[src/rtl/harness_reset_sequencer_if.sv]
// Signal bundle between the harness reset sequencer and its environment.
// The sequencer takes the slave view; the environment driving start/abort/kick takes master.
interface harness_reset_sequencer_if #(
  parameter int NUM_CH = 4,
  parameter int CUR_W  = (NUM_CH > 1) ? $clog2(NUM_CH) : 1
);
  // No valid/ready pair: start_i, abort_i and kick_i are level requests sampled on every
  // rising clk edge, so a one-cycle pulse is one request. Every output is registered.
  logic              start_i;
  logic              abort_i;
  logic [NUM_CH-1:0] ch_mask_i;
  logic              kick_i;
  logic [NUM_CH-1:0] ch_rst_n_o;
  logic [CUR_W-1:0]  cur_ch_o;
  logic              busy_o;
  logic              run_o;
  logic              done_o;
  logic              timeout_o;
  logic [2:0]        dbg_state;

  modport master (
    output start_i, abort_i, ch_mask_i, kick_i,
    input  ch_rst_n_o, cur_ch_o, busy_o, run_o, done_o, timeout_o, dbg_state
  );

  modport slave (
    input  start_i, abort_i, ch_mask_i, kick_i,
    output ch_rst_n_o, cur_ch_o, busy_o, run_o, done_o, timeout_o, dbg_state
  );
endinterface

[src/rtl/harness_reset_sequencer.sv]
// Ordered per-channel reset release with a kickable run-phase watchdog.
// Optional macro HARNESS_RSTSEQ_WDOG_EN enables the watchdog and the TIMEOUT state.
module harness_reset_sequencer #(
  parameter int NUM_CH      = 4,
  parameter int CNT_W       = 16,
  parameter int HOLD_CYCLES = 8,
  parameter int GAP_CYCLES  = 4,
  parameter int WDOG_CYCLES = 1000
) (
  input logic                     clk,
  input logic                     rst_n,
  harness_reset_sequencer_if.slave bus
);

  localparam int CUR_W = (NUM_CH > 1) ? $clog2(NUM_CH) : 1;
  localparam logic [CNT_W-1:0] HOLD_LOAD = CNT_W'(HOLD_CYCLES - 1);
  localparam logic [CNT_W-1:0] GAP_LOAD  = CNT_W'(GAP_CYCLES - 1);
  localparam logic [CNT_W-1:0] WDOG_LOAD = CNT_W'(WDOG_CYCLES - 1);
  localparam logic [CNT_W-1:0] CNT_ONE   = CNT_W'(1);
  localparam logic [CUR_W-1:0] LAST_CH   = CUR_W'(NUM_CH - 1);
  localparam logic [CUR_W-1:0] CUR_ONE   = CUR_W'(1);

  typedef enum logic [2:0] {
    S_IDLE    = 3'd0,
    S_HOLD    = 3'd1,
    S_RELEASE = 3'd2,
    S_RUN     = 3'd3
`ifdef HARNESS_RSTSEQ_WDOG_EN
    ,S_TIMEOUT = 3'd4
`endif
  } state_t;

  state_t            state_q, state_d;
  logic [CNT_W-1:0]  cnt_q, cnt_d;
  logic [CUR_W-1:0]  cur_q, cur_d;
  logic [NUM_CH-1:0] mask_q, mask_d;
  logic [NUM_CH-1:0] ch_q, ch_d;
  logic              done_q, done_d;
  logic              take_start;
  logic              enter_ch;
  logic [CUR_W-1:0]  enter_idx;

  always_ff @(posedge clk or negedge rst_n) begin
    if (!rst_n) begin
      state_q <= S_IDLE;
      cnt_q   <= '0;
      cur_q   <= '0;
      mask_q  <= '0;
      ch_q    <= '0;
      done_q  <= 1'b0;
    end else begin
      state_q <= state_d;
      cnt_q   <= cnt_d;
      cur_q   <= cur_d;
      mask_q  <= mask_d;
      ch_q    <= ch_d;
      done_q  <= done_d;
    end
  end

  always_comb begin
    state_d    = state_q;
    cnt_d      = cnt_q;
    cur_d      = cur_q;
    mask_d     = mask_q;
    ch_d       = ch_q;
    done_d     = 1'b0;
    take_start = 1'b0;
    enter_ch   = 1'b0;
    enter_idx  = '0;
    if (bus.abort_i) begin
      // Abort outranks a simultaneous start in every state.
      state_d = S_IDLE;
      cnt_d   = '0;
      cur_d   = '0;
      ch_d    = '0;
    end else begin
      case (state_q)
        S_IDLE: take_start = bus.start_i;
        S_HOLD: begin
          if (cnt_q == '0) begin
            enter_ch  = 1'b1;
            enter_idx = '0;
          end else begin
            cnt_d = cnt_q - CNT_ONE;
          end
        end
        S_RELEASE: begin
          if (cnt_q != '0) begin
            cnt_d = cnt_q - CNT_ONE;
          end else if (cur_q == LAST_CH) begin
            state_d = S_RUN;
            done_d  = 1'b1;
            cnt_d   = WDOG_LOAD;
          end else begin
            enter_ch  = 1'b1;
            enter_idx = cur_q + CUR_ONE;
          end
        end
`ifdef HARNESS_RSTSEQ_WDOG_EN
        S_RUN: begin
          // A kick on the terminal count still reloads; expiry needs a silent zero cycle.
          if (bus.kick_i) begin
            cnt_d = WDOG_LOAD;
          end else if (cnt_q == '0) begin
            state_d = S_TIMEOUT;
            ch_d    = '0;
          end else begin
            cnt_d = cnt_q - CNT_ONE;
          end
        end
        S_TIMEOUT: take_start = bus.start_i;
`endif
        default: ;
      endcase

      if (take_start) begin
        state_d = S_HOLD;
        mask_d  = bus.ch_mask_i;
        cnt_d   = HOLD_LOAD;
        cur_d   = '0;
        ch_d    = '0;
      end

      // The released bit is written on the same edge that selects the channel, so the
      // DUT sees its reset lift in the first RELEASE cycle for that channel.
      if (enter_ch) begin
        state_d = S_RELEASE;
        cur_d   = enter_idx;
        if (mask_q[enter_idx]) begin
          ch_d[enter_idx] = 1'b1;
          cnt_d           = GAP_LOAD;
        end else begin
          cnt_d = '0;
        end
      end
    end
  end

  assign bus.ch_rst_n_o = ch_q;
  assign bus.cur_ch_o   = cur_q;
  assign bus.busy_o     = (state_q == S_HOLD) || (state_q == S_RELEASE);
  assign bus.run_o      = (state_q == S_RUN);
  assign bus.done_o     = done_q;
  assign bus.dbg_state  = state_q;

`ifdef HARNESS_RSTSEQ_WDOG_EN
  assign bus.timeout_o = (state_q == S_TIMEOUT);
`else
  logic unused_kick;
  assign unused_kick   = bus.kick_i;
  assign bus.timeout_o = 1'b0;
`endif

endmodule

[src/flat_wrapper.sv]
// flat-port wrapper written by rule: the top's interface ports become plain ports
module harness_reset_sequencer_flat 
#(
  parameter int NUM_CH      = 4,
  parameter int CNT_W       = 16,
  parameter int HOLD_CYCLES = 8,
  parameter int GAP_CYCLES  = 4,
  parameter int WDOG_CYCLES = 1000
)
  (clk, rst_n, bus_start_i, bus_abort_i, bus_ch_mask_i, bus_kick_i, bus_ch_rst_n_o, bus_cur_ch_o, bus_busy_o, bus_run_o, bus_done_o, bus_timeout_o, bus_dbg_state);
  harness_reset_sequencer_if #(.NUM_CH(NUM_CH)) bus_i ();
  input logic clk;
  input logic rst_n;
  input wire logic [$bits(bus_i.start_i)-1:0] bus_start_i;
  input wire logic [$bits(bus_i.abort_i)-1:0] bus_abort_i;
  input wire logic [$bits(bus_i.ch_mask_i)-1:0] bus_ch_mask_i;
  input wire logic [$bits(bus_i.kick_i)-1:0] bus_kick_i;
  output wire logic [$bits(bus_i.ch_rst_n_o)-1:0] bus_ch_rst_n_o;
  output wire logic [$bits(bus_i.cur_ch_o)-1:0] bus_cur_ch_o;
  output wire logic [$bits(bus_i.busy_o)-1:0] bus_busy_o;
  output wire logic [$bits(bus_i.run_o)-1:0] bus_run_o;
  output wire logic [$bits(bus_i.done_o)-1:0] bus_done_o;
  output wire logic [$bits(bus_i.timeout_o)-1:0] bus_timeout_o;
  output wire logic [$bits(bus_i.dbg_state)-1:0] bus_dbg_state;
  assign bus_i.start_i = bus_start_i;
  assign bus_i.abort_i = bus_abort_i;
  assign bus_i.ch_mask_i = bus_ch_mask_i;
  assign bus_i.kick_i = bus_kick_i;
  assign bus_ch_rst_n_o = bus_i.ch_rst_n_o;
  assign bus_cur_ch_o = bus_i.cur_ch_o;
  assign bus_busy_o = bus_i.busy_o;
  assign bus_run_o = bus_i.run_o;
  assign bus_done_o = bus_i.done_o;
  assign bus_timeout_o = bus_i.timeout_o;
  assign bus_dbg_state = bus_i.dbg_state;
  harness_reset_sequencer #(.NUM_CH(NUM_CH), .CNT_W(CNT_W), .HOLD_CYCLES(HOLD_CYCLES), .GAP_CYCLES(GAP_CYCLES), .WDOG_CYCLES(WDOG_CYCLES)) u_core (.clk(clk), .rst_n(rst_n), .bus(bus_i));
endmodule
[config.mk]
export PLATFORM = asap7
export DESIGN_NAME = harness_reset_sequencer_flat
export DESIGN_NICKNAME = d
export VERILOG_FILES = /design/src/rtl/harness_reset_sequencer_if.sv /design/src/rtl/harness_reset_sequencer.sv /design/src/flat_wrapper.sv
export SDC_FILE = /design/constraint.sdc
export NUM_CORES = 1
export LEC_CHECK = 0
export BUFFER_PORTS_ARGS = -buffer_cell BUFx2_ASAP7_75t_R
export CAP_MARGIN = 0
export CORE_MARGIN = 1.2
export CORE_UTILIZATION = 54
export CORNER = BC
export CTS_BUF_LIST = BUFx4_ASAP7_75t_R
export CTS_CLUSTER_DIAMETER = 5
export DETAILED_ROUTE_END_ITERATION = 10
export GPL_TIMING_DRIVEN = 0
export PLACE_DENSITY = 0.81
export SETUP_SLACK_MARGIN = 30.0
export SLEW_MARGIN = 20
export SYNTH_ARGS = -nofsm -noshare
export SYNTH_HDL_FRONTEND = slang
export SYNTH_SLANG_ARGS = --single-unit
[constraint.sdc]
# times in ps, capacitances in fF
create_clock -name clk -period 215 [get_ports clk]
set_input_delay 21.5 -clock clk [delete_from_list [all_inputs] [get_ports clk]]
set_output_delay 21.5 -clock clk [all_outputs]
set_load 2 [all_outputs]
==> results.toml, run 1 <==
[routing]
drt-total-wl_microns = 521
wl_per_cell_microns = 1.64
num_vias = 2021
firstDrtPassIters = 3
final_antenna_net_count = 0
drt_iter0_markers = 7
via_per_inst = 6.36
drc = 0

[setup_path]
crit_type = "reg2reg"
crit_family = "simple AND/OR/NAND/NOR gates"
crit_arrival_ps = 237
crit_path_end_kind = "flop"
timing.critical_path.from = "u_core.cnt_q[4]"
regToRegSetupSlack_ps = 4
crit_path_max_incr_delay_ps = 44
worst-path-buf-inv = 2
crit_path_start_kind = "flop"
r2r_start = "u_core.cnt_q[4]"
cp_cell_sequence = "AND4x1 -> BUFx6f -> AND4x2 -> BUFx6f -> OA211x2 -> AND4x1 -> AO32x1"
crit_fanout = 4
required_ps = 241
cpMaxStageDelayCell = "DFFASRHQNx1"

[timing]
relSlewSlack = 0.712
worst_slew_pin_slew_ps = 92.2
clock.fmax_mhz = 4740
finalClockSkew_ps = 1.97
final_hold_viol_count = 0
setup_ws_ps = 3.81
maxSlewViolCount = 0
min_period_ps = 211
setup_viol = 0
grt_setup_unrepaired = "true"
fin_crit_sh = 0.982

[logic_synthesis]
syn_area_per_cell_sq_um = 0.144
yosysTopAreaCellShare = 0.439
yosys-top-cells-count = "29 x DFFASRHQNx1, 23 x INVx1, 11 x AND3x1"
synth_area_leaders = "DFFASRHQNx1 44%, OA21x2 4.1%, INVx1 4.0%"
syn_inst = 174
ys_seq_area_frac = 0.439
ys_seq_elements = 29
synth_cell_types = 35
synth_most_common_cell = "DFFASRHQNx1"
yosys_warnings = 1
netlist_area_sq_um = 25.0
synth_area_leader_cell = "DFFASRHQNx1"
synthFlopType = "DFFASRHQNx1"
synthArstFlopShare = 1.00

[clocking]
cts_tree = "done"
clock_latency_ps = 40
cts_root_buf = "BUFx4"
cts.sinks = 29
clkSlewWorstSetupHoldPaths_ps = 14
max-clock-path-buffers = 2
cts_buffers = 5
htreeDepth = 2

[final_layout]
drive_gt1_frac = 0.456
areaGrowthSynthToFinish_pct = 36.8
post-route-util = 0.783
fin_area_sq_um = 34.3
fin_nets = 278
diodes = 0
final_cells = 318

[place]
dp.cells = 268
placed_cell_area_sq_um = 29.1
hpwl_microns = 316
place_congestion = 0.492
port-buffer-count = 17
dpl_worst_slack_ps = -30.2

[floorplanning]
die_h_microns = 9.21
die_area_sq_um = 84.8
row_count = 24
die_w_microns = 9.21
start_util = 0.573
ioPinCount = 22
core_sq_um = 43.7

[job]
maxCapViolCount = 0

[worst_hold_path]
worstHoldStart = "bus_abort_i"
hold_class = "in2reg"

[power_and_ir_drop]
power_density_nw_per_um2 = 40700
cellLeakagePower_nw = 19.8
finalPower_mw = 1.39
vdd_drop_max_v = 0.00848

[outcome]
status = "finished clean"

[grt]
grt_max_degree = 30
grtUsageTotal = 0.0726
grt_pass1_vias = 1812
grt_pass1_wl_microns = 800
gr-total-overflow = 0
==> through the flow <==
step / TNS (ps) / hold slack [ps]
floorplan: -11.5 / 4.60
global placement: -150 / 32.4
detailed placement: -139 / 32.0
CTS: 0 / 2.01
global route: 0 / 2.63
finish: 0 / 2.73
==> power by group <==
part	switching [mW]	leakage [nW]	internal [mW]
clock	0.0680	0.609	0.0882
sequential	0.0519	3.04	0.249
combinational	0.402	16.2	0.536
total	0.522	19.8	0.873
==> sequential cells by signal (all words and copies together) (netlist names) <==
signal and cells:
u_core.mask_q 4, u_core.bus.dbg_state 2, u_core.bus.ch_rst_n_o 4, u_core.bus.cur_ch_o 2
u_core.bus.done_o 1, u_core.cnt_q 16
==> timing repair <==
item                                   4_1_cts  5_1_grt
pin swaps                                   15       12
gates resized for setup                     14        1
hold buffers                                 6        0
setup endpoints to repair                   25       24
endpoints found under the hold margin       34        0
setup buffers                               26       10
gates cloned                                 0        0
==> worst paths after layout <==
check | to | cells after the start
max | u_core.bus.ch_rst_n_o[3] | 7
min reg2reg | u_core.bus.ch_rst_n_o[0] | 2
max reg2reg | u_core.bus.ch_rst_n_o[3] | 7
min in group asynchronous | u_core.cnt_q[10] | 2
min | u_core.bus.dbg_state[0] | 3
max in group asynchronous | u_core.bus.cur_ch_o[0] | 2
==> layout by cell type, fill, tap and decap left out, types with 8 or more instances in the layout <==
cell type / instances
BUFx2: 25
AND3x1: 11
OA21x2: 10
INVx1: 22
BUFx3: 34
TIEHIx1: 29
AO21x1: 10
BUFx6f: 8
NOR2x1: 8
DFFASRHQNx1: 29
BUFx4: 8
==> per-layer routing <==
| metal | global-route usage | part of all wire | wire length, microns | up-vias |
|---|---|---|---|---|
| M7 | 0 | 0 | 0 | - |
| M3 | 0.153 | 0.52 | 273 | 123 |
| M2 | 0.149 | 0.36 | 186 | 1120 |
| M5 | 0.0236 | 0.031 | 16 | 0 |
| M1 | - | - | - | 760 |
| M4 | 0.0260 | 0.086 | 45 | 18 |
| M6 | 0 | 0 | 0 | 0 |
==> kinds of logic after synthesis <==
family | synth area share
xor+xnor | 0.0256
flops | 0.439
buf+inv | 0.0850
compound gates | 0.219
other cells | 0.00349
simple gates | 0.228
==> tightest hold or removal path, delay by kind of cell <==
kind / cells / cell delay [ps]
buffers and inverters: 2 / 26
AO/OA/AOI/OAI: 1 / 6
==> area by class of cell <==
type | count | area [sq um]
fillers | 203 | 9.48
clock buffers | 8 | 0.816
plain buffers | 10 | 1.15
well taps | 48 | 1.40
repair buffers | 59 | 5.19
multi-input cells | 109 | 12.3
flip-flops and latches | 29 | 11.0
inverters | 24 | 1.09
tie cells | 31 | 1.36
No activity file was read; power rests on OpenSTA's default activity.
==> run 2, diff against run 1 <==
--- a/config.mk
+++ b/config.mk
@@ -6,7 +6,7 @@
 export NUM_CORES = 1
 export LEC_CHECK = 0
 export BUFFER_PORTS_ARGS = -buffer_cell BUFx2_ASAP7_75t_R
-export CAP_MARGIN = 0
+export CAP_MARGIN = 5
 export CORE_MARGIN = 1.2
 export CORE_UTILIZATION = 54
 export CORNER = BC
@@ -14,7 +14,8 @@
 export CTS_CLUSTER_DIAMETER = 5
 export DETAILED_ROUTE_END_ITERATION = 10
 export GPL_TIMING_DRIVEN = 0
-export PLACE_DENSITY = 0.81
+export PLACE_DENSITY = 0.79
+export RECOVER_POWER = 100
 export SETUP_SLACK_MARGIN = 30.0
 export SLEW_MARGIN = 20
 export SYNTH_ARGS = -nofsm -noshare
==> run 2 against run 1 <==
- highest routed layer unchanged
- clock power down 12%
- combinational power is 4.8% lower
- largest power group unchanged
- via count decreased by 1.6%
- fmax decreased by 1.3%
- wire length increased by 1.9%
- clock skew up 0.40 ps
- critical path depth unchanged
- sequential share of layout area grew 0.75 points
==> results.toml, run 2 (synthesized netlist as in run 1, its figures left out) <==
[final_layout]
fin_nets = 272
post-route-util = 0.765
nFillCells = 206
areaGrowthSynthToFinish_pct = 33.6
final_cells = 311
largest-register = "u_core.cnt_q"
largest_reg_flops = 16
drive_gt1_frac = 0.437
diodes = 0
final_cell_mix = "29 x DFFASRHQNx1, 29 x TIEHIx1, 28 x BUFx2"

[power_and_ir_drop]
p_clk_frac = 0.103
combPwrFrac = 0.674
power_density_nw_per_um2 = 39600
p_int_uw = 810
p_seq_frac = 0.223
vdd_drop_max_v = 0.00946
sw_frac_of_total = 0.389
finalPower_mw = 1.33
netSwitchingPower_uw = 516
cellLeakagePower_nw = 19.1

[setup_path]
crit_arrival_ps = 240
worst-path-buf-inv = 2
crit_family = "simple AND/OR/NAND/NOR gates"
crit_path_end_kind = "flop"
crit_cells = 7
worstRegToRegCells = 7
crit_path_max_incr_delay_ps = 46
crit_type = "reg2reg"
crit_path_start_kind = "flop"
required_ps = 241
cp_cell_sequence = "AND4x1 -> BUFx6f -> AND4x2 -> BUFx6f -> OA211x2 -> AND4x1 -> AO32x1"
crit_fanout = 4
cpMaxStageDelayCell = "DFFASRHQNx1"

[outcome]
status = "finished clean"

[floorplanning]
die_area_sq_um = 84.8
ioPinCount = 22
core_sq_um = 43.7
start_util = 0.573
row_count = 24
die_w_microns = 9.21
die_h_microns = 9.21

[job]
maxCapViolCount = 0

[grt]
grt_pass1_wl_microns = 876
grtUsageTotal = 0.0793
gr-total-overflow = 0
grt_max_degree = 30
grt_pass1_vias = 1894

[clocking]
cts.sinks = 29
cts_buffers = 5
clock_latency_ps = 40
cts_tree = "done"
htreeDepth = 2
max-clock-path-buffers = 2
cts_root_buf = "BUFx4"
clkSlewWorstSetupHoldPaths_ps = 14

[timing]
fin_crit_sh = 0.995
timing.hold.ws_ps = 1.30
relSlewSlack = 0.692
clock.fmax_mhz = 4680
min_period_ps = 214
setup_viol = 0
maxSlewViolCount = 0
grt_setup_unrepaired = "true"
finalClockSkew_ps = 2.37
final_hold_viol_count = 0
worst_slew_pin_slew_ps = 98.5

[place]
dp.cells = 268
port-buffer-count = 17
place_congestion = 0.496
hpwl_microns = 332

[routing]
drt-m2-wl_microns = 185
drc = 0
dr_wl_m3_microns = 280
firstDrtPassIters = 2
drt-total-wl_microns = 531
drt_iter0_markers = 41
wl_per_cell_microns = 1.71
final_antenna_net_count = 0
via_per_inst = 6.40
num_vias = 1989
wl_m4_microns = 49

[worst_hold_path]
worstHoldPathCells = 3
hold_class = "in2reg"
==> run 2: power groups by stage <==
stage | Combinational (mW) | Clock, mW | Sequential [mW]
after floorplan | 0.594 | 0 | 0.317
after global placement | 0.643 | 0 | 0.324
after detailed placement | 0.654 | 0 | 0.326
after CTS | 0.864 | 0.137 | 0.294
after global routing | 0.925 | 0.143 | 0.300
final | 0.893 | 0.137 | 0.296
==> run 2: final timing paths <==
path                                           from                  endpoint  slack, ps
max                                 u_core.cnt_q[7]  u_core.bus.ch_rst_n_o[3]          1
min                                     bus_abort_i   u_core.bus.dbg_state[0]          1
max reg2reg                         u_core.cnt_q[7]  u_core.bus.ch_rst_n_o[3]          1
min reg2reg                u_core.bus.ch_rst_n_o[0]  u_core.bus.ch_rst_n_o[0]         47
max in group asynchronous                     rst_n           u_core.cnt_q[4]        187
min in group asynchronous                     rst_n          u_core.cnt_q[11]          6
==> run 2: repair_timing <==
item | in CTS | in global routing
cloned | 0 | 0
hold buffers | 6 | 0
pin swaps | 17 | 7
endpoints found under the hold margin | 34 | 0
setup buffers | 25 | 5
setup endpoints to repair | 25 | 26
resized for setup | 11 | 3
==> run 2: layer usage <==
metal	part of all wire	track usage
M6	0	0
M4	0.092	0.0265
M5	0.030	0.0231
M2	0.35	0.166
M7	0	0
M3	0.53	0.168
==> run 2: layout make-up <==
cell class	count	area (sq um)	share of cell area
repair buffers	53	4.59	0.137
inverters	24	1.08	0.0322
clock buffers	6	0.612	0.0183
multi-input cells	109	12.2	0.365
flip-flops and latches	29	11.0	0.328
tie cells	31	1.36	0.0405
plain buffers	10	1.18	0.0353
well taps	48	1.40	0.0418
clock inverters	1	0.0583	0.00174
==> run 2: metrics by stage <==
| stage | cell area, sq um | setup WS [ps] | TNS, ps |
|---|---|---|---|
| 6_report | 33.5 | 1.11 | 0 |
| 5_1_grt | 33.5 | -2.08 | -7.33 |
| 4_1_cts | 33.0 | 7.82 | 0 |
| 3_5_place_dp | 29.1 | -30.4 | -138 |
| 3_3_place_gp | 29.1 | -28.4 | -121 |
| 2_1_floorplan | 26.4 | -9.31 | -11.5 |
==> run 2: worst min-delay path: stages <==
cell,delay (ps)
BUFx6f,12
BUFx2,14
AOI211x1,6
==> run 3, diff against run 2 <==
--- a/config.mk
+++ b/config.mk
@@ -8,13 +8,12 @@
 export BUFFER_PORTS_ARGS = -buffer_cell BUFx2_ASAP7_75t_R
 export CAP_MARGIN = 5
 export CORE_MARGIN = 1.2
-export CORE_UTILIZATION = 54
+export CORE_UTILIZATION = 60
 export CORNER = BC
 export CTS_BUF_LIST = BUFx4_ASAP7_75t_R
 export CTS_CLUSTER_DIAMETER = 5
 export DETAILED_ROUTE_END_ITERATION = 10
-export GPL_TIMING_DRIVEN = 0
-export PLACE_DENSITY = 0.79
+export PLACE_DENSITY = 0.83
 export RECOVER_POWER = 100
 export SETUP_SLACK_MARGIN = 30.0
 export SLEW_MARGIN = 20
==> constraint.sdc (replaced) <==
# times in ps, capacitances in fF
create_clock -name clk -period 200 [get_ports clk]
set_input_delay 20 -clock clk [delete_from_list [all_inputs] [get_ports clk]]
set_output_delay 20 -clock clk [all_outputs]
set_load 2 [all_outputs]
==> run 3 against run 2 <==
- the run now ends with setup timing unresolved
- clock power up 4%
- sequential cell count unchanged
- hold slack better by 3.0 ps
- setup slack worse by 2.7 ps
- clock skew down 0.53 ps
- critical path type unchanged
- critical endpoint is now u_core.bus.dbg_state[0]
- largest cell class unchanged
- highest routed layer unchanged
==> results.toml, run 3 (synthesized netlist as in run 1, its figures left out) <==
[clocking]
cts_buffers = 5
cts_tree = "done"
max-clock-path-buffers = 2
cts.sinks = 29
htreeDepth = 2
clkSlewWorstSetupHoldPaths_ps = 14
cts_root_buf = "BUFx4"
clock_latency_ps = 40

[setup_path]
crit_family = "simple AND/OR/NAND/NOR gates"
cpMaxStageDelayCell = "DFFASRHQNx1"
crit_arrival_ps = 227
worst-path-buf-inv = 2
crit_path_end_kind = "flop"
crit_fanout = 7
crit_type = "reg2reg"
cp_cell_sequence = "AND4x2 -> AND4x2 -> BUFx3 -> AOI211x1 -> BUFx3 -> AOI211x1"
crit_path_start_kind = "flop"
crit_cells = 6
worstRegToRegCells = 6
required_ps = 226
crit_path_max_incr_delay_ps = 44

[power_and_ir_drop]
cellLeakagePower_nw = 19.4
finalPower_mw = 1.45
vdd_drop_max_v = 0.0115
power_density_nw_per_um2 = 42700

[final_layout]
largest_reg_flops = 16
nFillCells = 143
final_cells = 318
final_common_cell = "BUFx3"
diodes = 0
areaGrowthSynthToFinish_pct = 35.9
largest-register = "u_core.cnt_q"
multiInputGateArea_sq_um = 12.4
regArea_sq_um = 11.0
final_cell_mix = "43 x BUFx3, 29 x DFFASRHQNx1, 29 x TIEHIx1"
fin_nets = 281
drive_gt1_frac = 0.463

[timing]
setup_ws_ps = -1.61
clock.fmax_mhz = 4960
grt_setup_unrepaired = "true"
setup_viol = 1
worst_slew_pin_slew_ps = 93.7
min_period_ps = 202
final_hold_viol_count = 0
timing.hold.ws_ps = 4.32
finalClockSkew_ps = 1.84
setup_tns_ps = -1.61
fin_crit_sh = 1.01
relSlewSlack = 0.707
maxSlewViolCount = 0

[floorplanning]
core_sq_um = 39.6
ioPinCount = 22
start_util = 0.633
die_h_microns = 8.86
die_area_sq_um = 78.5
row_count = 23
die_w_microns = 8.86

[routing]
drc = 0
drt-total-wl_microns = 579
firstDrtPassIters = 3
via_per_inst = 6.58
final_antenna_net_count = 0
wl_per_cell_microns = 1.82
wl_m4_microns = 63
dr_wl_m3_microns = 316
num_vias = 2091
drt_iter0_markers = 35
drt-m2-wl_microns = 182

[place]
dpl_worst_slack_ps = -1.86
port-buffer-count = 18
hpwl_microns = 369
dp.cells = 284
place_congestion = 0.512

[grt]
grt_pass1_vias = 1894
grt_pass1_wl_microns = 848
gr-total-overflow = 0
grt_max_degree = 30
grtUsageTotal = 0.0850

[worst_hold_path]
hold_class = "in2reg"
worstHoldPathCells = 3

[outcome]
status = "finished, violations left"
failed_checks = "setup timing"

[job]
maxCapViolCount = 0
-- run 3: cell types whose count changed in the layout (fill, tap and decap cells not counted), sizes merged --
cell  change
BUF       +9
-- run 3: stage by stage --
| stage | utilization | instance area [sq um] |
|---|---|---|
| 3_5_place_dp | 0.768 | 30.4 |
| 5_1_grt | 0.860 | 34.0 |
| 2_1_floorplan | - | 26.4 |
| 3_3_place_gp | 0.768 | 30.4 |
| 4_1_cts | 0.839 | 33.2 |
| 6_report | 0.860 | 34.0 |
-- run 3: worst min-delay path: stages --
cell	delay, ps
BUFx2	10
BUFx2	12
AO21x1	14
-- run 3: worst paths after layout --
check | slack [ps] | to | start
min in group asynchronous | 5 | u_core.cnt_q[2] | rst_n
worst min register to register | 49 | u_core.bus.ch_rst_n_o[3] | u_core.bus.ch_rst_n_o[3]
worst max-delay path | -2 | u_core.bus.dbg_state[0] | u_core.cnt_q[0]
worst max register to register | -2 | u_core.bus.dbg_state[0] | u_core.cnt_q[0]
worst min-delay path | 4 | u_core.mask_q[3] | bus_ch_mask_i[3]
max in group asynchronous | 174 | u_core.bus.cur_ch_o[0] | rst_n
-- run 3: metal layers --
metal / vias to the layer above / track usage / part of all wire
M3: 178 / 0.188 / 0.55
M4: 19 / 0.0263 / 0.11
M2: 1129 / 0.167 / 0.31
M6: 0 / 0 / 0
M7: - / 0 / 0
M1: 765 / - / -
M5: 0 / 0.0301 / 0.028
-- run 3: layout make-up --
cell class,count,share of cell area
clock buffer,6,0.0180
multi-input combinational,109,0.365
tap,46,0.0394
tie,31,0.0398
inverter,24,0.0317
timing repair buffer,72,0.181
clock inverter,1,0.00171
sequential,29,0.323
-- run 3: where the power goes --
part | switching (mW) | leakage, nW | internal, mW
Sequential | 0.0488 | 3.04 | 0.268
Combinational | 0.454 | 15.9 | 0.541
Clock | 0.0697 | 0.489 | 0.0730
-- run 3: repair_timing --
item | CTS | global route
endpoints found under the setup margin | 30 | 32
gates resized for setup | 8 | 3
pin swaps | 11 | 7
setup buffers | 12 | 9
endpoints found under the hold margin | 34 | 0
hold buffers | 6 | 0
